The PDK used here is ASAP7 with modified .lib files: the timing, capacitance and power values were changed, while the .lef, .gds and wire RC files are unchanged. All results below are for the modified .lib, and differ from what the original PDK gives.

## src/rtl/cfg_loader.sv

```systemverilog
// cfg_loader -- serial configuration loader for the 3x3 fabric.
//
// Hunts a serial bitstream for an 8-bit sync word, shifts in a CFG_W-bit
// configuration frame, optionally checks a trailing even-parity bit, then
// commits the frame in a single cycle onto the parallel configuration bus
// that feeds the `roof` inputs of the I/O boxes (box k takes bits 5k+4:5k).
//
// Optional feature: define CFG_LOADER_PARITY_EN to expect a trailing
// even-parity bit after the payload and to let `err` assert. Without it,
// LOAD goes straight to COMMIT and `err` is tied low.
//
// Ports:
//   clk        in   1      rising-edge clock
//   reset      in   1      asynchronous active-low reset
//   start      in   1      single-cycle request to arm / re-arm loading
//   bit_in     in   1      serial bitstream data
//   bit_valid  in   1      bit_in is valid this cycle
//   bit_ready  out  1      loader accepts a bit this cycle (state decode)
//   cfg_out    out  CFG_W  committed configuration (registered)
//   cfg_load   out  1      one-cycle pulse, cfg_out was just updated
//   busy       out  1      high in SYNC, LOAD, CHECK and COMMIT (state decode)
//   done       out  1      sticky, last frame committed
//   err        out  1      sticky, last frame failed parity
module cfg_loader #(
  parameter int         CFG_W     = 20,
  parameter logic [7:0] SYNC_WORD = 8'hA5
) (
  input  logic             clk,
  input  logic             reset,
  input  logic             start,
  input  logic             bit_in,
  input  logic             bit_valid,
  output logic             bit_ready,
  output logic [CFG_W-1:0] cfg_out,
  output logic             cfg_load,
  output logic             busy,
  output logic             done,
  output logic             err
);

  localparam int             CW       = $clog2(CFG_W + 1);
  localparam logic [CW-1:0]  LAST_BIT = CW'(CFG_W - 1);

  localparam logic [2:0] IDLE   = 3'd0;
  localparam logic [2:0] SYNC   = 3'd1;
  localparam logic [2:0] LOAD   = 3'd2;
  localparam logic [2:0] COMMIT = 3'd4;
  localparam logic [2:0] DONE   = 3'd5;
`ifdef CFG_LOADER_PARITY_EN
  localparam logic [2:0] CHECK  = 3'd3;
  localparam logic [2:0] ERROR  = 3'd6;
`endif

  logic [2:0]       state_q,  state_d;
  logic [7:0]       window_q, window_d;
  logic [CFG_W-1:0] shadow_q, shadow_d;
  logic [CW-1:0]    count_q,  count_d;
  logic [CFG_W-1:0] cfg_q,    cfg_d;
  logic             load_q,   load_d;
  logic             done_q,   done_d;
`ifdef CFG_LOADER_PARITY_EN
  logic             err_q,    err_d;
  logic             par_q,    par_d;
`endif

  logic       accept;
  logic [7:0] window_shift;

  assign window_shift = {window_q[6:0], bit_in};

`ifdef CFG_LOADER_PARITY_EN
  assign bit_ready = (state_q == SYNC) || (state_q == LOAD) || (state_q == CHECK);
`else
  assign bit_ready = (state_q == SYNC) || (state_q == LOAD);
`endif
  assign busy   = bit_ready || (state_q == COMMIT);
  assign accept = bit_valid && bit_ready;

  // Next-state logic. IDLE, DONE and ERROR share the default arm: they only
  // react to start, which re-arms the hunt with a cleared window. start is
  // not examined in any busy state, so it is ignored there.
  always_comb begin
    state_d  = state_q;
    window_d = window_q;
    shadow_d = shadow_q;
    count_d  = count_q;
    cfg_d    = cfg_q;
    load_d   = 1'b0;
    done_d   = done_q;
`ifdef CFG_LOADER_PARITY_EN
    err_d    = err_q;
    par_d    = par_q;
`endif
    case (state_q)
      SYNC: begin
        if (accept) begin
          window_d = window_shift;
          // Match on the updated window so the next accepted bit is payload.
          if (window_shift == SYNC_WORD) begin
            state_d = LOAD;
            count_d = '0;
`ifdef CFG_LOADER_PARITY_EN
            par_d   = 1'b0;
`endif
          end
        end
      end
      LOAD: begin
        if (accept) begin
          shadow_d = {shadow_q[CFG_W-2:0], bit_in};
          count_d  = count_q + CW'(1);
`ifdef CFG_LOADER_PARITY_EN
          par_d    = par_q ^ bit_in;
          if (count_q == LAST_BIT) state_d = CHECK;
`else
          if (count_q == LAST_BIT) state_d = COMMIT;
`endif
        end
      end
`ifdef CFG_LOADER_PARITY_EN
      CHECK: begin
        if (accept) begin
          // Even parity: payload XOR parity bit must be zero.
          if (par_q ^ bit_in) begin
            err_d   = 1'b1;
            state_d = ERROR;
          end else begin
            state_d = COMMIT;
          end
        end
      end
`endif
      COMMIT: begin
        cfg_d   = shadow_q;
        load_d  = 1'b1;
        done_d  = 1'b1;
        state_d = DONE;
      end
      default: begin
        if (start) begin
          done_d   = 1'b0;
`ifdef CFG_LOADER_PARITY_EN
          err_d    = 1'b0;
`endif
          window_d = '0;
          state_d  = SYNC;
        end
      end
    endcase
  end

  // State registers; reset abandons any frame in flight and clears cfg_out.
  always_ff @(posedge clk or negedge reset) begin
    if (!reset) begin
      state_q  <= IDLE;
      window_q <= '0;
      shadow_q <= '0;
      count_q  <= '0;
      cfg_q    <= '0;
      load_q   <= 1'b0;
      done_q   <= 1'b0;
`ifdef CFG_LOADER_PARITY_EN
      err_q    <= 1'b0;
      par_q    <= 1'b0;
`endif
    end else begin
      state_q  <= state_d;
      window_q <= window_d;
      shadow_q <= shadow_d;
      count_q  <= count_d;
      cfg_q    <= cfg_d;
      load_q   <= load_d;
      done_q   <= done_d;
`ifdef CFG_LOADER_PARITY_EN
      err_q    <= err_d;
      par_q    <= par_d;
`endif
    end
  end

  assign cfg_out  = cfg_q;
  assign cfg_load = load_q;
  assign done     = done_q;
`ifdef CFG_LOADER_PARITY_EN
  assign err      = err_q;
`else
  assign err      = 1'b0;
`endif

endmodule

```

## config.mk

```make
export PLATFORM = asap7
export DESIGN_NAME = cfg_loader
export DESIGN_NICKNAME = d
export VERILOG_FILES = /design/src/rtl/cfg_loader.sv
export SDC_FILE = /design/constraint.sdc
export NUM_CORES = 1
export LEC_CHECK = 0
export BUFFER_PORTS_ARGS = -buffer_cell BUFx2_ASAP7_75t_R
export CORE_UTILIZATION = 59
export CORNER = TC
export CTS_CLUSTER_DIAMETER = 5
export DETAILED_ROUTE_END_ITERATION = 8
export GPL_TIMING_DRIVEN = 0
export PLACE_DENSITY = 0.78
export SLEW_MARGIN = 20
export SYNTH_ARGS = -nofsm -noshare
export SYNTH_HDL_FRONTEND = slang
export SYNTH_SLANG_ARGS = --single-unit
export TC_NLDM_LIB_FILES = /design/modified/asap7sc7p5t_AO_RVT_TT_nldm_211120.lib /design/modified/asap7sc7p5t_INVBUF_RVT_TT_nldm_220122.lib /design/modified/asap7sc7p5t_OA_RVT_TT_nldm_211120.lib /design/modified/asap7sc7p5t_SIMPLE_RVT_TT_nldm_211120.lib /design/modified/asap7sc7p5t_SEQ_RVT_TT_nldm_220123.lib
```

## constraint.sdc

```tcl
# times in ps, capacitances in fF
create_clock -name clk -period 245 [get_ports clk]
set_input_delay 12.25 -clock clk [delete_from_list [all_inputs] [get_ports clk]]
set_output_delay 12.25 -clock clk [all_outputs]
set_load 2 [all_outputs]
```

## asap7_excerpts/config.mk

```make
# Some lines of asap7/config.mk
# The design's config.mk overrides what is set with ?=.
export DONT_USE_CELLS          = *x1p*_ASAP7* *xp*_ASAP7*
export DONT_USE_CELLS          += SDF* ICG*
export MIN_ROUTING_LAYER       ?= M2
export MIN_CLK_ROUTING_LAYER   ?= M4
export MAX_ROUTING_LAYER       ?= M7
```

## asap7_excerpts/tech.lef

```lef
# Some lines of asap7/lef/asap7_tech_1x_201209.lef
LAYER M2
  TYPE ROUTING ;
  DIRECTION HORIZONTAL ;
  WIDTH 0.018 ;
  PITCH 0.045 0.036 ;
END M2
LAYER M3
  TYPE ROUTING ;
  DIRECTION VERTICAL ;
  PITCH 0.036 ;
  WIDTH 0.018 ;
END M3
LAYER M4
  TYPE ROUTING ;
  DIRECTION HORIZONTAL ;
  PITCH 0.048 ;
  WIDTH 0.024 ;
END M4
LAYER M5
  TYPE ROUTING ;
  DIRECTION VERTICAL ;
  PITCH 0.048 ;
  WIDTH 0.024 ;
END M5
LAYER M6
  TYPE ROUTING ;
  DIRECTION HORIZONTAL ;
  PITCH 0.064 ;
  WIDTH 0.032 ;
END M6
LAYER M7
  TYPE ROUTING ;
  DIRECTION VERTICAL ;
  PITCH 0.064 ;
  WIDTH 0.032 ;
  TYPE ROUTING ;
  DIRECTION VERTICAL ;
END M7
# Some lines of asap7/lef/asap7sc7p5t_28_R_1x_220121a.lef
SITE asap7sc7p5t
  CLASS CORE ;
  SIZE 0.054 BY 0.270 ;
END asap7sc7p5t
```

## asap7_excerpts/setRC.tcl

```tcl
# Some lines of asap7/setRC.tcl
# kohm/um and fF/um, for estimates until the routed wires are extracted.
set_layer_rc -layer M2 -resistance 4.62311E-02 -capacitance 1.84542E-01
set_layer_rc -layer M3 -resistance 3.63251E-02 -capacitance 1.53955E-01
set_layer_rc -layer M4 -resistance 2.03083E-02 -capacitance 1.89434E-01
set_layer_rc -layer M5 -resistance 1.93005E-02 -capacitance 1.71593E-01
set_layer_rc -layer M6 -resistance 1.18619E-02 -capacitance 1.76146E-01
set_layer_rc -layer M7 -resistance 1.25311E-02 -capacitance 1.47030E-01
set_wire_rc -signal -resistance 3.23151E-02 -capacitance 1.73323E-01
set_wire_rc -clock -resistance 5.13971E-02 -capacitance 1.44549E-01
```

## asap7_excerpts/modified/cells.lib

```liberty
/* modified .lib (not the original values) */
/* Excerpt of the modified library that the flow read. It holds, for a selection of cell families,
   the type with the most total area after synthesis (run 1). Some cells of the worst setup path
   after synthesis (run 1) are included. Some of that path's arcs have their delay table, with only
   the index points near the path's slews and loads. Where several tables fit an arc's edges, the
   slowest sets its delay; tables that set no delay on this path are left out. The other tables are
   samples, cut to their first index points. Units and nominal conditions, the same in each file,
   are given once. Other cells, attributes and tables are omitted. */
/* /design/modified/asap7sc7p5t_AO_RVT_TT_nldm_211120.lib (modified) */
library (asap7sc7p5t_AO_RVT_TT_nldm_211120) {
  delay_model : table_lookup;
  capacitive_load_unit (1,ff);
  leakage_power_unit : "1pW";
  time_unit : "1ps";
  voltage_unit : "1V";
  nom_voltage : 0.7;
  lu_table_template (delay_template_7x7_x1) {
    variable_1 : input_net_transition;
    variable_2 : total_output_net_capacitance;
  }
  power_lut_template (power_template_7x7_x1) {
    variable_1 : input_transition_time;
    variable_2 : total_output_net_capacitance;
  }
  cell (AO21x2_ASAP7_75t_R) {
    area : 0.10206;
    pin (Y) {
      direction : output;
      function : "(A1 * A2) + (B)";
      timing () {
        related_pin : "A2";
        timing_sense : positive_unate;
        timing_type : combinational;
        cell_rise (delay_template_7x7_x1) {
          index_1 ("20, 40, 80");
          index_2 ("1.44, 2.88, 5.76");
          values ( \
            "24.6261, 28.3035, 34.5769", \
            "29.9272, 33.6, 39.9176", \
            "36.9014, 40.6401, 47.0152" \
          );
        }
      }
    }
    pin (A1) {
      direction : input;
      capacitance : 0.467325;
    }
    pin (A2) {
      direction : input;
      capacitance : 0.480312;
    }
    pin (B) {
      direction : input;
      capacitance : 0.480855;
    }
  }
  cell (AOI21x1_ASAP7_75t_R) {
    area : 0.11664;
    leakage_power () {
      value : 142.194;
    }
    pin (Y) {
      direction : output;
      function : "(!A1 * !B) + (!A2 * !B)";
      internal_power () {
        related_pin : "B";
        when : "(!A1 * !A2)";
        rise_power (power_template_7x7_x1) {
          index_1 ("5, 10, 20");
          index_2 ("0.36, 0.72");
          values ( \
            "0.319608, 0.324581", \
            "0.312369, 0.318554", \
            "0.312039, 0.311962" \
          );
        }
      }
    }
    pin (A1) {
      direction : input;
      capacitance : 0.934517;
    }
    pin (A2) {
      direction : input;
      capacitance : 0.809163;
    }
    pin (B) {
      direction : input;
      capacitance : 0.952871;
    }
  }
}
/* /design/modified/asap7sc7p5t_INVBUF_RVT_TT_nldm_220122.lib (modified) */
library (asap7sc7p5t_INVBUF_RVT_TT_nldm_211120) {
  lu_table_template (delay_template_7x7_x1) {
    variable_1 : input_net_transition;
    variable_2 : total_output_net_capacitance;
  }
  cell (BUFx2_ASAP7_75t_R) {
    area : 0.0729;
    leakage_power () {
      value : 283.766;
    }
    pin (Y) {
      direction : output;
      function : "A";
      timing () {
        related_pin : "A";
        timing_sense : positive_unate;
        timing_type : combinational;
        cell_fall (delay_template_7x7_x1) {
          index_1 ("5, 10");
          index_2 ("1.44, 2.88, 5.76");
          values ( \
            "13.4824, 15.7079, 19.5498", \
            "14.7126, 16.954, 20.7963" \
          );
        }
      }
    }
    pin (A) {
      direction : input;
      capacitance : 0.470166;
    }
  }
  cell (INVx1_ASAP7_75t_R) {
    area : 0.04374;
    leakage_power () {
      value : 94.1322;
    }
    pin (Y) {
      direction : output;
      function : "!A";
    }
    pin (A) {
      direction : input;
      capacitance : 0.452547;
    }
  }
  cell (INVx2_ASAP7_75t_R) {
    area : 0.05832;
    pin (Y) {
      direction : output;
      function : "!A";
      timing () {
        related_pin : "A";
        timing_sense : negative_unate;
        timing_type : combinational;
        cell_fall (delay_template_7x7_x1) {
          index_1 ("20, 40, 80");
          index_2 ("1.44, 2.88");
          values ( \
            "13.1453, 17.779", \
            "17.2617, 23.6663", \
            "22.522, 31.3814" \
          );
        }
      }
    }
    pin (A) {
      direction : input;
      capacitance : 0.870751;
    }
  }
}
/* /design/modified/asap7sc7p5t_OA_RVT_TT_nldm_211120.lib (modified) */
library (asap7sc7p5t_OA_RVT_TT_nldm_211120) {
  lu_table_template (delay_template_7x7_x1) {
    variable_1 : input_net_transition;
    variable_2 : total_output_net_capacitance;
  }
  power_lut_template (power_template_7x7_x1) {
    variable_1 : input_transition_time;
    variable_2 : total_output_net_capacitance;
  }
  cell (OA21x2_ASAP7_75t_R) {
    area : 0.10206;
    leakage_power () {
      value : 211.608;
    }
    pin (Y) {
      direction : output;
      function : "(A1 * B) + (A2 * B)";
      internal_power () {
        related_pin : "B";
        when : "(!A1 * A2)";
        rise_power (power_template_7x7_x1) {
          index_1 ("5, 10");
          index_2 ("1.44, 2.88");
          values ( \
            "0.240285, 0.251896", \
            "0.235162, 0.246424" \
          );
        }
      }
    }
    pin (A1) {
      direction : input;
      capacitance : 0.443747;
    }
    pin (A2) {
      direction : input;
      capacitance : 0.467913;
    }
    pin (B) {
      direction : input;
      capacitance : 0.458123;
    }
  }
  cell (OA222x2_ASAP7_75t_R) {
    area : 0.17496;
    pin (Y) {
      direction : output;
      function : "(A1 * B1 * C1) + (A1 * B1 * C2) + (A1 * B2 * C1) + (A1 * B2 * C2) + (A2 * B1 * C1) + (A2 * B1 * C2) + (A2 * B2 * C1) + (A2 * B2 * C2)";
      timing () {
        related_pin : "B2";
        timing_sense : positive_unate;
        timing_type : combinational;
        when : "(A1 * A2 * !B1 * !C1 * C2)";
        cell_fall (delay_template_7x7_x1) {
          index_1 ("10, 20");
          index_2 ("1.44, 2.88");
          values ( \
            "35.0617, 39.4239", \
            "37.9214, 42.2788" \
          );
        }
      }
    }
    pin (A1) {
      direction : input;
      capacitance : 0.471257;
    }
    pin (A2) {
      direction : input;
      capacitance : 0.436344;
    }
    pin (B1) {
      direction : input;
      capacitance : 0.435678;
    }
    pin (B2) {
      direction : input;
      capacitance : 0.39913;
    }
    pin (C1) {
      direction : input;
      capacitance : 0.438786;
    }
    pin (C2) {
      direction : input;
      capacitance : 0.41215;
    }
  }
}
/* /design/modified/asap7sc7p5t_SIMPLE_RVT_TT_nldm_211120.lib (modified) */
library (asap7sc7p5t_SIMPLE_RVT_TT_nldm_211120) {
  lu_table_template (delay_template_7x7_x1) {
    variable_1 : input_net_transition;
    variable_2 : total_output_net_capacitance;
  }
  cell (AND2x2_ASAP7_75t_R) {
    area : 0.08748;
    leakage_power () {
      value : 160.271;
    }
    pin (Y) {
      direction : output;
      function : "(A * B)";
    }
    pin (A) {
      direction : input;
      capacitance : 0.367328;
    }
    pin (B) {
      direction : input;
      capacitance : 0.400005;
    }
  }
  cell (AND4x1_ASAP7_75t_R) {
    area : 0.10206;
    pin (Y) {
      direction : output;
      function : "(A * B * C * D)";
      timing () {
        related_pin : "C";
        timing_sense : positive_unate;
        timing_type : combinational;
        cell_fall (delay_template_7x7_x1) {
          index_1 ("20, 40, 80");
          index_2 ("0.72, 1.44");
          values ( \
            "14.5583, 16.4536", \
            "18.4778, 20.4371", \
            "23.7646, 25.8234" \
          );
        }
      }
    }
    pin (A) {
      direction : input;
      capacitance : 0.451911;
    }
    pin (B) {
      direction : input;
      capacitance : 0.419916;
    }
    pin (C) {
      direction : input;
      capacitance : 0.417471;
    }
    pin (D) {
      direction : input;
      capacitance : 0.431512;
    }
  }
  cell (MAJx2_ASAP7_75t_R) {
    area : 0.13122;
    leakage_power () {
      value : 422.778;
    }
    pin (Y) {
      direction : output;
      function : "(A * B) + (A * C) + (B * C)";
      timing () {
        related_pin : "A";
        timing_sense : positive_unate;
        timing_type : combinational;
        cell_rise (delay_template_7x7_x1) {
          index_1 ("5, 10, 20");
          index_2 ("1.44, 2.88, 5.76");
          values ( \
            "22.4607, 26.4463, 33.2135", \
            "23.9896, 27.9673, 34.7342", \
            "27.3423, 31.3044, 38.0704" \
          );
        }
      }
    }
    pin (A) {
      direction : input;
      capacitance : 0.412356;
    }
    pin (B) {
      direction : input;
      capacitance : 0.77812;
    }
    pin (C) {
      direction : input;
      capacitance : 0.661717;
    }
  }
  cell (NAND2x1_ASAP7_75t_R) {
    area : 0.08748;
    leakage_power () {
      value : 141.415;
    }
    pin (Y) {
      direction : output;
      function : "(!A) + (!B)";
      timing () {
        related_pin : "A";
        timing_sense : negative_unate;
        timing_type : combinational;
        cell_rise (delay_template_7x7_x1) {
          index_1 ("5, 10, 20");
          index_2 ("0.72, 1.44");
          values ( \
            "7.36774, 9.47232", \
            "8.58567, 10.7593", \
            "11.183, 13.3157" \
          );
        }
      }
    }
    pin (A) {
      direction : input;
      capacitance : 0.752539;
    }
    pin (B) {
      direction : input;
      capacitance : 0.752652;
    }
  }
  cell (NOR2x1_ASAP7_75t_R) {
    area : 0.08748;
    leakage_power () {
      value : 149.354;
    }
    pin (Y) {
      direction : output;
      function : "(!A * !B)";
      timing () {
        related_pin : "A";
        timing_sense : negative_unate;
        timing_type : combinational;
        cell_rise (delay_template_7x7_x1) {
          index_1 ("5, 10");
          index_2 ("0.72, 1.44");
          values ( \
            "6.7422, 8.78036", \
            "7.83449, 9.88874" \
          );
        }
      }
    }
    pin (A) {
      direction : input;
      capacitance : 0.730993;
    }
    pin (B) {
      direction : input;
      capacitance : 0.742541;
    }
  }
  cell (OR2x2_ASAP7_75t_R) {
    area : 0.08748;
    leakage_power () {
      value : 207.257;
    }
    pin (Y) {
      direction : output;
      function : "(A) + (B)";
    }
    pin (A) {
      direction : input;
      capacitance : 0.334433;
    }
    pin (B) {
      direction : input;
      capacitance : 0.343704;
    }
  }
  cell (OR4x1_ASAP7_75t_R) {
    area : 0.10206;
    pin (Y) {
      direction : output;
      function : "(A) + (B) + (C) + (D)";
      timing () {
        related_pin : "B";
        timing_sense : positive_unate;
        timing_type : combinational;
        cell_fall (delay_template_7x7_x1) {
          index_1 ("5, 10, 20, 40");
          index_2 ("0.72, 1.44");
          values ( \
            "35.3681, 39.5585", \
            "36.4159, 40.617", \
            "38.6624, 42.8523", \
            "43.4422, 47.618" \
          );
        }
      }
    }
    pin (A) {
      direction : input;
      capacitance : 0.393476;
    }
    pin (B) {
      direction : input;
      capacitance : 0.364224;
    }
    pin (C) {
      direction : input;
      capacitance : 0.361533;
    }
    pin (D) {
      direction : input;
      capacitance : 0.374373;
    }
  }
  cell (TIEHIx1_ASAP7_75t_R) {
    area : 0.04374;
    leakage_power () {
      value : 1.90273;
    }
    pin (H) {
      direction : output;
      function : "1";
    }
  }
}
/* /design/modified/asap7sc7p5t_SEQ_RVT_TT_nldm_220123.lib (modified) */
library (asap7sc7p5t_SEQ_RVT_TT_nldm_220123) {
  lu_table_template (delay_template_7x7) {
    variable_1 : input_net_transition;
    variable_2 : total_output_net_capacitance;
  }
  power_lut_template (passive_power_template_7x1) {
    variable_1 : input_transition_time;
  }
  cell (DFFASRHQNx1_ASAP7_75t_R) {
    area : 0.37908;
    leakage_power () {
      value : 605.966;
    }
    pin (QN) {
      direction : output;
      function : "IQN";
      timing () {
        related_pin : "CLK";
        timing_sense : non_unate;
        timing_type : rising_edge;
        cell_rise (delay_template_7x7) {
          index_1 ("5, 10");
          index_2 ("1.44, 2.88, 5.76");
          values ( \
            "39.5308, 45.5011, 55.3761", \
            "40.7369, 46.7113, 56.5869" \
          );
        }
      }
    }
    pin (CLK) {
      direction : input;
      capacitance : 0.305513;
      internal_power () {
        when : "(!D * !RESETN * !SETN * !QN)";
        rise_power (passive_power_template_7x1) {
          index_1 ("5, 10");
          values ( \
            "0.445913, 0.44106" \
          );
        }
      }
    }
    pin (D) {
      direction : input;
      capacitance : 0.370708;
    }
    pin (RESETN) {
      direction : input;
      capacitance : 0.488261;
    }
    pin (SETN) {
      direction : input;
      capacitance : 0.712437;
    }
    ff (IQN,IQNN) {
      clear : "!SETN";
      clocked_on : "CLK";
      next_state : "!D";
      preset : "!RESETN";
    }
  }
}
```

The following results are with the modified .lib, not the original.
# Yosys cells after proc, flatten, opt, wreduce, memory -nomap -nowiden
# Index checks and enable logic that the tools add are counted.
[totals]
register_bits = 57
output_inout_bits = 25
word_cells = 49
[op_classes]
bitwise_logic = 2
eq_ne = 9
n_reduce_logical = 14
addsub = 1
n_mux = 16
[ops]
columns = ["operator", "n"]
rows = [
  ["3-bit two-way mux", 5],
  ["5-bit two-way mux", 3],
  ["7-bit two-way mux", 2],
  ["7-bit one-hot mux with 2 select lines", 1],
  ["5-bit one-hot mux with 2 select lines", 1],
  ["3-bit one-hot mux with 3 select lines", 1],
  ["8-bit == test (second input constant)", 1],
  ["2-bit nonzero test", 3],
  ["5-bit by 1-bit adder with 5-bit output (second input constant)", 1],
  ["5-bit == test (second input constant)", 1],
  ["5-bit AND reduction", 1],
  ["2-bit by 1-bit inequality test with 1-bit output (second input constant)", 2],
  ["2-bit inequality test (second input constant)", 2],
  ["2-bit AND reduction", 2],
  ["4-bit AND reduction", 1],
  ["4-bit nonzero test", 1],
  ["2-bit OR reduction", 2],
  ["3-bit by 1-bit == test with 1-bit output (second input constant)", 1],
  ["3-bit by 2-bit == test with 1-bit output (second input constant)", 1],
  ["3-bit == test (second input constant)", 1],
  ["3-bit AND reduction", 1],
  ["1-bit logical OR", 2],
  ["1-bit two-way mux", 2],
  ["1-bit inverter", 2],
  ["2 further kinds", 2],
]

# Logic depth before layout (Yosys ltp)
# Gate-level depths: netlist (run 1).
[logic_depth]
word_depth = 5
depth_mapped = 8

# Worst setup path after synthesis (run 1)
# Ideal clock, no wire load.
[synth_path]
kind = "register -> register"
from = "register state_q[1]"
to = "register state_q[1]"
stages_incl_launch_ff = 8
setup_time_ps = 13.0
required_ps = 232.0
period_less_slack_ps = 226.2
arrival_ps = 213.1
path_buffers = 1
path_slack_ps = 18.8
path_cell_list = "DFFASRHQNx1 > INVx2 > AND4x1 > BUFx2 > OR4x1 > OA222x2 > INVx1 > AO21x2"
[synth_via]
elab_chain_cells = 5
elab_cells_between_ends = 12
cone_classes = "eq/ne (7); mux (1); reduce/logical (4)"
[synth_lines]
columns = ["item", "line", "rtl"]
rows = [
  ["from (decl)", "54", "logic [2:0] state_q, state_d;"],
  ["from (signal assigned)", "167", "state_q <= state_d;"],
  ["3-bit by 1-bit == test with 1-bit output or 3-bit by 2-bit == test with 1-bit output (tied branches)", "74, 94", ""],
  ["1-bit logical OR", "74", "assign bit_ready = (state_q == SYNC) || (state_q == LOAD);"],
  ["1-bit logical AND", "77", "assign accept = bit_valid && bit_ready;"],
  ["2-bit inequality test (no source line)", "-", ""],
  ["5-bit AND reduction (no source line)", "-", ""],
]
# Parallel ways exist; a longest one is shown, timed or not.
# A chain may end at the register's enable or synchronous reset.

# Worst setup path in the final report (run 1)
# Same ends and word-level chain as after synthesis.

# Use of the excerpt's cells after synthesis (run 1)
[synth_cell_usage]
columns = ["cell_type", "n", "total_area_um2"]
rows = [
  ["DFFASRHQNx1", 57, 21.608],
  ["OA21x2", 25, 2.552],
  ["AOI21x1", 20, 2.333],
  ["NAND2x1", 24, 2.100],
  ["AND2x2", 23, 2.012],
  ["INVx1", 40, 1.750],
  ["BUFx2", 16, 1.166],
  ["AND4x1", 5, 0.510],
  ["MAJx2", 2, 0.262],
  ["NOR2x1", 3, 0.262],
  ["OR2x2", 3, 0.262],
  ["OR4x1", 2, 0.204],
  ["OA222x2", 1, 0.175],
  ["AO21x2", 1, 0.102],
  ["INVx2", 1, 0.058],
  ["TIEHIx1", 1, 0.044],
  ["other types (11)", 43, 4.272],
  ["total", 267, 39.672],
]

# Worst setup path after synthesis (run 1), arc by arc
# Ideal clock, no wire load.
[synth_launch]
kind = "register -> register"
launch_clk_at_ps = 0.0
[synth_path_arcs]
columns = ["cell_type", "pins", "edge_in_out", "input_transition_ps", "output_load_fF", "cell_delay_ps", "t_out_ps"]
rows = [
  ["DFFASRHQNx1", "CLK->QN", "rise->rise", 0.0, 4.48, 49.8, 49.8],
  ["INVx2", "A->Y", "rise->fall", 36.8, 2.15, 19.6, 69.4],
  ["AND4x1", "C->Y", "fall->fall", 21.3, 0.47, 14.2, 83.6],
  ["BUFx2", "A->Y", "fall->fall", 5.2, 4.07, 17.3, 100.9],
  ["OR4x1", "B->Y", "fall->fall", 13.3, 0.40, 35.3, 136.2],
  ["OA222x2", "B2->Y", "fall->fall", 12.1, 1.71, 36.5, 172.7],
  ["INVx1", "A->Y", "fall->rise", 16.3, 1.29, 18.1, 190.8],
  ["AO21x2", "A2->Y", "rise->rise", 21.7, 0.37, 22.3, 213.1],
]
[synth_path_end]
arrival_ps = 213.1
required_ps = 232.0
path_slack_ps = 18.8

The following results are with the modified .lib, not the original.
==> results.ini, run 1 <==
[run_status]
status = complete, but fails checks
violations = hold timing

[sta]
slew_violations = 0
fmax_mhz = 4260
rsz0062_at_grt = false
tightestPinTransition_ps = 132.3
whs_ps = -1.737
timing.final.crit_share = 0.9582
finalCriticalPeriod_ps = 234.8
hold_viol = 1
clock_skew_ps = 2.774
setup-violations-final = 0
relSlewSlack = 0.5867
finalSetupTns_ps = 0

[global_route]
grt_start_max_net_pins = 58
track_usage = 0.08210
grt_pass1_vias = 2456
grt_pass1_wl_um = 1068
overflow = 0

[final_layout]
drive_gt1_frac = 0.3270
stdcell_count = 430
nets = 370
area_growth_pct = 19.41
n_antenna_cell = 0
final_core_utilization = 0.7172
layout_common_cells = 57 x DFFASRHQNx1, 57 x TIEHIx1, 54 x BUFx2, 43 x INVx1, 25 x OA21x2

[worst_setup_path]
crit_path_end_kind = flop
ff2ff_path_depth = 8
r2r_start = state_q[1]
crit_chain = BUFx3 -> NAND2x2 -> OR2x6 -> INVx4 -> OR4x1 -> OA222x2 -> INVx1 -> AO21x2
crit_required_ps = 273
slowest_delay_ps = 48
cp-start-kind = flop
critPathKind = flop to flop
rr_endpoint = state_q[1]
ff2ff_setup_slack_ps = 10
cp_num_buf_inv = 3
critical_path.top_delay_family = compound AO/OA/AOI/OAI gates
path_max_fanout = 7
critPathArrivalTime_ps = 263
crit_slowest_cell = DFFASRHQNx1

[cts]
cts_root_buf = BUFx2
clkSlewWorstSetupHoldPaths_ps = 17
clock_sinks = 57
cts-buffers-inserted = 9
htree_levels = 3
cts.path.max_buffers = 2
cts_tree = built
clock_latency_ps = 39

[power_and_ir_drop]
powerDensity_nw_per_um2 = 22400
vdd_drop_max_mv = 6.432
p_leak_nw = 61.62

[floorplanning]
start_util = 0.6007
die_h_um = 10.20
die_x_um = 10.20
row_count = 30
io_pins = 30
coreArea_um2 = 66.05
dieArea_um2 = 104.0

[yosys]
ys_types = 27
synthCells = 267
ys_warn_count = 1
ys_seq_area_frac = 0.5447
syn_avg_cell_area_um2 = 0.1486
syn_area_um2 = 39.67
synth_seq_cells = 57
synth_flop_cell = DFFASRHQNx1
ys_async_sr_fraction = 1.000

[routing]
routed-via-count = 2543
drtPass1Iterations = 3
drc = 0
wl_per_cell_um = 1.440
vias_per_cell = 5.914
wirelength_um = 619
ant_nets = 0
drt_iter0_drc = 47

[placement]
io_buffers = 28
place_inst = 411
gp_congestion = 0.5040
dpl.hpwl_um = 441

[flow_run]
maxCapViolations = 0

[min_path]
hp-class = input port to async pin

==> synthesized netlist by cell type, types with 2 or more instances <==
cell type / instances / area share
DFFASRHQNx1: 57 / 0.54
INVx1: 40 / 0.044
OA21x2: 25 / 0.064
NAND2x1: 24 / 0.053
AND2x2: 23 / 0.051
AOI21x1: 20 / 0.059
AO21x1: 17 / 0.037
BUFx2: 16 / 0.029
AND3x1: 8 / 0.018
AND5x1: 7 / 0.021
AND4x1: 5 / 0.013
NOR2x1: 3 / 0.0066
OAI21x1: 3 / 0.0088
OR2x2: 3 / 0.0066
MAJx2: 2 / 0.0066
OR3x1: 2 / 0.0044
OR4x1: 2 / 0.0051
==> power breakdown <==
group          total (mW)  switching, mW  internal [mW]
registers           0.523         0.0273          0.496
clock network       0.170         0.0742         0.0959
logic               0.368          0.149          0.219
==> layout make-up <==
cell class / instances / area (um^2)
Sequential cell: 57 / 21.61
Tie cell: 58 / 2.537
Tap cell: 60 / 1.750
Fill cell: 366 / 18.68
Timing Repair Buffer: 31 / 2.289
Buffer: 17 / 1.312
Clock inverter: 4 / 0.2041
Multi-Input combinational cell: 149 / 14.77
Inverter: 42 / 1.895
Clock buffer: 12 / 1.006
==> how the worst max path moves through the flow <==
stage | startpoint | end | depth (start not counted)
2_1_floorplan | state_q[1] | state_q[1] | 7
3_3_place_gp | state_q[1] | state_q[1] | 7
3_5_place_dp | state_q[1] | state_q[1] | 7
4_1_cts | state_q[1] | state_q[1] | 8
5_1_grt | state_q[1] | state_q[1] | 8
6_report | state_q[1] | state_q[1] | 8
==> cells by family after synthesis <==
group,after synthesis,synth area share
buffers and inverters,59,0.08085
and+or+nand+nor,79,0.1856
DFF,57,0.5447
AOI/OAI and AO/OA,68,0.1801
other,2,0.002205
adders and majority gates,2,0.006615
==> what timing repair did <==
item / in CTS / in global routing
hold endpoints to repair: 1 / 0
endpoints found under the setup margin: 1 / 0
resized for setup: 0 / 0
hold buffers: 1 / 0
setup buffers: 2 / 0
==> registers in the layout (all words and copies together), names as in the netlist <==
| register | cells |
|---|---|
| count_q | 5 |
| window_q | 7 |
| done | 1 |
| cfg_load | 1 |
| shadow_q | 20 |
| cfg_out | 20 |
| state_q | 3 |
==> layer usage <==
metal  vias to the layer above  track usage  wire, um  share of wire
M5                           0      0.03837        27          0.044
M3                         134       0.1588       298           0.48
M4                          31      0.02564        64           0.10
M2                        1378       0.1836       229           0.37
M6                           0            0         0              0
M1                        1000            -         -              -
M7                           -            0         0              0
==> metrics by stage <==
stage	instance area [um^2]	hold WS [ps]	total power [mW]	setup WS [ps]
after floorplan	42.12	-2.564	0.8288	18.84
after global placement	45.91	37.35	0.8887	3.072
after detailed placement	45.91	37.89	0.8930	1.859
after CTS	47.37	0.7419	1.064	10.90
after global routing	47.37	1.868	1.092	4.969
final	47.37	-1.737	1.061	10.23
Power figures use the tool's default switching activity.
==> run 2, diff against run 1 <==
ABC_AREA = 1   (was unset)
CTS_CLUSTER_DIAMETER = unset   (was 5)
The following results are with the modified .lib, not the original.
==> results.ini, run 2 <==
[cts]
cts_tree = built
htree_levels = 3
clock_latency_ps = 39
cts-buffers-inserted = 9
clock_sinks = 57
ctsResizeCount = 0
cts_root_buf = BUFx2
cts.path.max_buffers = 2
clkSlewWorstSetupHoldPaths_ps = 17

[floorplanning]
io_pins = 30
start_util = 0.6170
coreArea_um2 = 67.80
die_x_um = 10.42
die_h_um = 10.42
dieArea_um2 = 108.6
row_count = 30

[routing]
drtPass1Iterations = 4
drc = 0
routed-via-count = 2531
wirelength_um = 633
drt_iter0_drc = 32
wl_per_cell_um = 1.404
ant_nets = 0
vias_per_cell = 5.612

[worst_setup_path]
path_max_fanout = 10
ff2ff_setup_slack_ps = 50
r2r_start = state_q[2]
ff2ff_path_depth = 8
crit_required_ps = 233
cp-start-kind = flop
rr_endpoint = window_q[0]
critPathArrivalTime_ps = 189
crit_path_end_kind = output port
critPathKind = flop to output port

[sta]
whs_ps = -0.2127
layout_setup_ws_ps = 43.47
fmax_mhz = 4962
finalCriticalPeriod_ps = 201.5
setup-violations-final = 0
finalSetupTns_ps = 0
clock_skew_ps = 3.232
slew_violations = 0
tightestPinTransition_ps = 129.8
timing.final.crit_share = 0.8226
relSlewSlack = 0.5945
rsz0062_at_grt = false
hold_viol = 1

[power_and_ir_drop]
powerDensity_nw_per_um2 = 28820
vdd_drop_max_mv = 6.076
p_int_mw = 1.037
p_leak_nw = 54.97
p_switching_uw = 389.3
p_sw_frac = 0.2729
p_comb_frac = 0.371
power_frac_clock = 0.124
total_power_mw = 1.427
pwr-share-seq = 0.505

[global_route]
gr-usage-m2 = 0.1749
track_usage = 0.07745
grt_pass1_wl_um = 1088
grt_pass1_vias = 2478
use_m4 = 0.02291
grtUsagem3 = 0.1540
grt.busiest_layer = M2
overflow = 0
grt_start_max_net_pins = 58

[run_status]
status = complete, but fails checks
violations = hold timing

[flow_run]
maxCapViolations = 0

[final_layout]
area_growth_pct = 18.37
fillCellCount = 373
nets = 391
finalInstanceArea_um2 = 49.51
drive_gt1_frac = 0.2072
register_area_um2 = 21.61
layout_common_cells = 57 x DFFASRHQNx1, 57 x TIEHIx1, 54 x NOR2x1, 49 x INVx1, 46 x BUFx2
n_antenna_cell = 0
multi_input_area_um2 = 16.66

[yosys]
synth_area_leaders = DFFASRHQNx1 52%, NOR2x1 11%, AO21x1 8.6%
syn_avg_cell_area_um2 = 0.1447
ys_warn_count = 1
ys_async_sr_fraction = 1.000
ys_types = 23
syn_area_um2 = 41.83
synth_seq_cells = 57
synth.top_cells.by_count = 57 x DFFASRHQNx1, 54 x NOR2x1, 48 x INVx1
synthCells = 289
ys_seq_area_frac = 0.5166
yosysMostFrequentCell = DFFASRHQNx1
yosys.area.top_type = DFFASRHQNx1
synth_flop_cell = DFFASRHQNx1
synth_top_area_frac = 0.5166

[placement]
io_buffers = 28
dp_slack_ps = 55.67
dpl.hpwl_um = 460.2
placed_area_um2 = 48.07
gp_congestion = 0.5167

[min_path]
hp-class = input port to async pin

run 2: cell types whose count changed after synthesis, sizes merged, moves of 7 or more:
cell | previous run | this run
NAND2 | 25 | 40
AO21 | 18 | 41
AND5 | 7 | 0
OA21 | 25 | 0
NOR2 | 3 | 57
AOI21 | 20 | 4
AND2 | 23 | 6
BUF | 17 | 9
INV | 42 | 55
NAND3 | 0 | 13
run 2: per-layer routing:
metal,routed length [um],vias up
M7,0,-
M6,0,0
M5,16,0
M4,55,26
M3,323,139
M2,237,1367
M1,-,999
run 2: logic make-up after synthesis:
logic type,count (synthesis),share of synthesized area
AOI/OAI and AO/OA,46,0.09969
xor gates and xnor gates,2,0.007668
buffers and inverters,64,0.08296
DFF,57,0.5166
other,2,0.002091
and+or+nand+nor,118,0.2910
run 2: power groups by stage:
stage	combinational, mW	clock (mW)	sequential [mW]
after global placement	0.524	0	0.728
after CTS	0.533	0.179	0.721
final	0.529	0.177	0.721
after floorplan	0.420	0	0.721
after global routing	0.557	0.188	0.727
after detailed placement	0.529	0	0.731
run 2: worst max-delay path by stage:
stage,from,end,slack [ps],depth (start not counted)
after global routing,state_q[2],busy,34,5
after global placement,state_q[2],window_q[3],58,8
after floorplan,state_q[2],window_q[2],71,8
final,state_q[2],busy,43,5
after CTS,state_q[2],busy,43,5
after detailed placement,state_q[2],window_q[3],56,8
run 2: metrics by stage:
| stage | utilization | std cells |
|---|---|---|
| 2_1_floorplan | - | 345 |
| 3_3_place_gp | 0.7090 | 433 |
| 3_5_place_dp | 0.7090 | 433 |
| 4_1_cts | 0.7303 | 451 |
| 5_1_grt | 0.7303 | 451 |
| 6_report | 0.7303 | 451 |
run 2: timing repair:
action	4_1_cts	5_1_grt
hold buffers	2	0
setup endpoints to repair	0	0
endpoints found under the hold margin	3	0
setup buffers	0	0
run 2: final cells by class:
| type | instances | area share |
|---|---|---|
| plain buffers | 9 | 0.01620 |
| clock buffers | 12 | 0.02032 |
| clock inverters | 4 | 0.005889 |
| inverters | 55 | 0.05389 |
| multi-input cells | 166 | 0.3366 |
| flip-flops and latches | 57 | 0.4364 |
| well taps | 60 | 0.03534 |
| tie cells | 58 | 0.05124 |
| repair buffers | 30 | 0.04417 |
run 2: critical path, stage by stage (launching register included):
cell and delay (ps):
DFFASRHQNx1 57, INVx3 23, NAND3x2 15, BUFx2 25, NAND2x1 12, BUFx2 15
==> run 3, diff against run 2 <==
CORE_UTILIZATION = 54   (was 59)
PLACE_DENSITY = 0.75   (was 0.78)
clock period = 170 ps   (was 245 ps; I/O delays follow)
The following results are with the modified .lib, not the original.
==> results.ini, run 3 (synthesized netlist as in run 2, its figures left out) <==
[sta]
timing.final.crit_share = 1.026
whs_ps = -0.04723
slew_violations = 0
setup-violations-final = 11
hold_viol = 1
finalCriticalPeriod_ps = 174.4
rsz0062_at_grt = true
fmax_mhz = 5734
finalSetupTns_ps = -29.22
clock_skew_ps = 3.363
layout_setup_ws_ps = -4.408
tightestPinTransition_ps = 146.9
relSlewSlack = 0.5409

[routing]
drt_iter0_drc = 46
drc = 0
route.m4.wl_um = 56
ant_nets = 0
routed-via-count = 2600
wl_m2_um = 237
wirelength_um = 660
wl_per_cell_um = 1.378
wl_m3_um = 348
drtPass1Iterations = 4
vias_per_cell = 5.428
highest_layer = M5

[worst_setup_path]
cp-start-kind = flop
crit_slowest_cell = DFFASRHQNx1
ff2ff_setup_slack_ps = -4
crit_path_end_kind = flop
path_max_fanout = 7
slowest_delay_ps = 52
crit_required_ps = 196
crit_chain = NAND2x1 -> NOR2x1 -> BUFx3 -> AND2x4 -> NOR2x2 -> NOR2x2 -> INVx8 -> NAND2x2 -> NAND2x2
critPathKind = flop to flop
critPathArrivalTime_ps = 201

[floorplanning]
die_x_um = 10.80
coreArea_um2 = 75.58
row_count = 32
dieArea_um2 = 116.7
die_h_um = 10.80
start_util = 0.5534
io_pins = 30

[power_and_ir_drop]
powerDensity_nw_per_um2 = 42330
p_leak_nw = 65.93
pwr-share-seq = 0.460
p_int_mw = 1.639
p_comb_frac = 0.421
p_switching_uw = 594.5
vdd_drop_max_mv = 10.29
power_frac_clock = 0.119
p_sw_frac = 0.2661

[final_layout]
layout_common_cells = 57 x DFFASRHQNx1, 57 x TIEHIx1, 51 x NOR2x1, 49 x INVx1, 43 x BUFx2
final_core_utilization = 0.6981
n_antenna_cell = 0
drive_gt1_frac = 0.2771
nets = 415
area_growth_pct = 26.14
fillCellCount = 422

[cts]
clkSlewWorstSetupHoldPaths_ps = 15
htree_levels = 3
clock_latency_ps = 40
cts.path.max_buffers = 2
cts_tree = built
cts_root_buf = BUFx2
clock_sinks = 57
cts-buffers-inserted = 9

[global_route]
grt_start_max_net_pins = 58
grt_pass1_wl_um = 1126
track_usage = 0.07637
grt_pass1_vias = 2588
overflow = 0

[run_status]
status = complete, but fails checks
violations = hold timing, setup timing

[placement]
io_buffers = 28
gp_congestion = 0.5143
dpl.hpwl_um = 442.8
dp_slack_ps = -16.37

[min_path]
hp-class = input port to async pin

[flow_run]
maxCapViolations = 0

## run 3: per-stage QoR
step	cells	power, mW	hold slack, ps	cell area [um^2]
global placement	437	1.808	31.73	48.27
detailed placement	437	1.816	31.87	48.27
global route	479	2.294	1.196	52.77
finish	479	2.234	-0.04723	52.77
floorplan	345	1.649	-6.314	44.37
CTS	477	2.218	0.8988	52.43
## run 3: layer usage
layer,GRT usage,up-vias
M5,0.02852,0
M1,-,1047
M3,0.1607,106
M2,0.1610,1428
M4,0.02353,19
M7,0,-
M6,0,0
## run 3: cell type report
type	count	area, um^2	share of cell area
Sequential cell	57	21.61	0.4095
Multi-Input combinational cell	166	17.31	0.3280
Tap cell	64	1.866	0.03537
Inverter	55	2.770	0.05250
Clock inverter	3	0.1604	0.003040
Clock buffer	13	1.123	0.02128
Tie cell	58	2.537	0.04808
Timing Repair Buffer	54	4.505	0.08538
Buffer	9	0.8894	0.01686
## run 3: worst max-delay path, delay by kind of cell (launching register included)
family | cells | cell delay [ps]
AND/OR/NAND/NOR | 7 | 72
buffers and inverters | 2 | 35
flip-flops | 1 | 52
## run 3: path summary, 6_finish.rpt
kind | startpoint | endpoint | depth (start not counted)
setup / recovery | state_q[2] | window_q[2] | 9
max in group asynchronous | reset | cfg_out[16] | 2
hold / removal | reset | count_q[3] | 2
hold reg to reg | shadow_q[19] | shadow_q[19] | 1
min in group clk | bit_in | window_q[0] | 4
setup reg to reg | state_q[2] | window_q[2] | 9
## run 3: repair_timing
action                                 CTS  global route
pin swaps                                7             7
setup buffers                           21             2
endpoints found under the hold margin   12             0
setup endpoints to repair               34            19
hold buffers                             3             0
resized for setup                       15             6
## run 3: power groups by stage
stage	Clock (mW)	Combinational (mW)	Sequential [mW]
4_1_cts	0.267	0.924	1.03
3_3_place_gp	0	0.759	1.05
3_5_place_dp	0	0.765	1.05
2_1_floorplan	0	0.610	1.04
6_report	0.265	0.942	1.03
5_1_grt	0.277	0.982	1.04
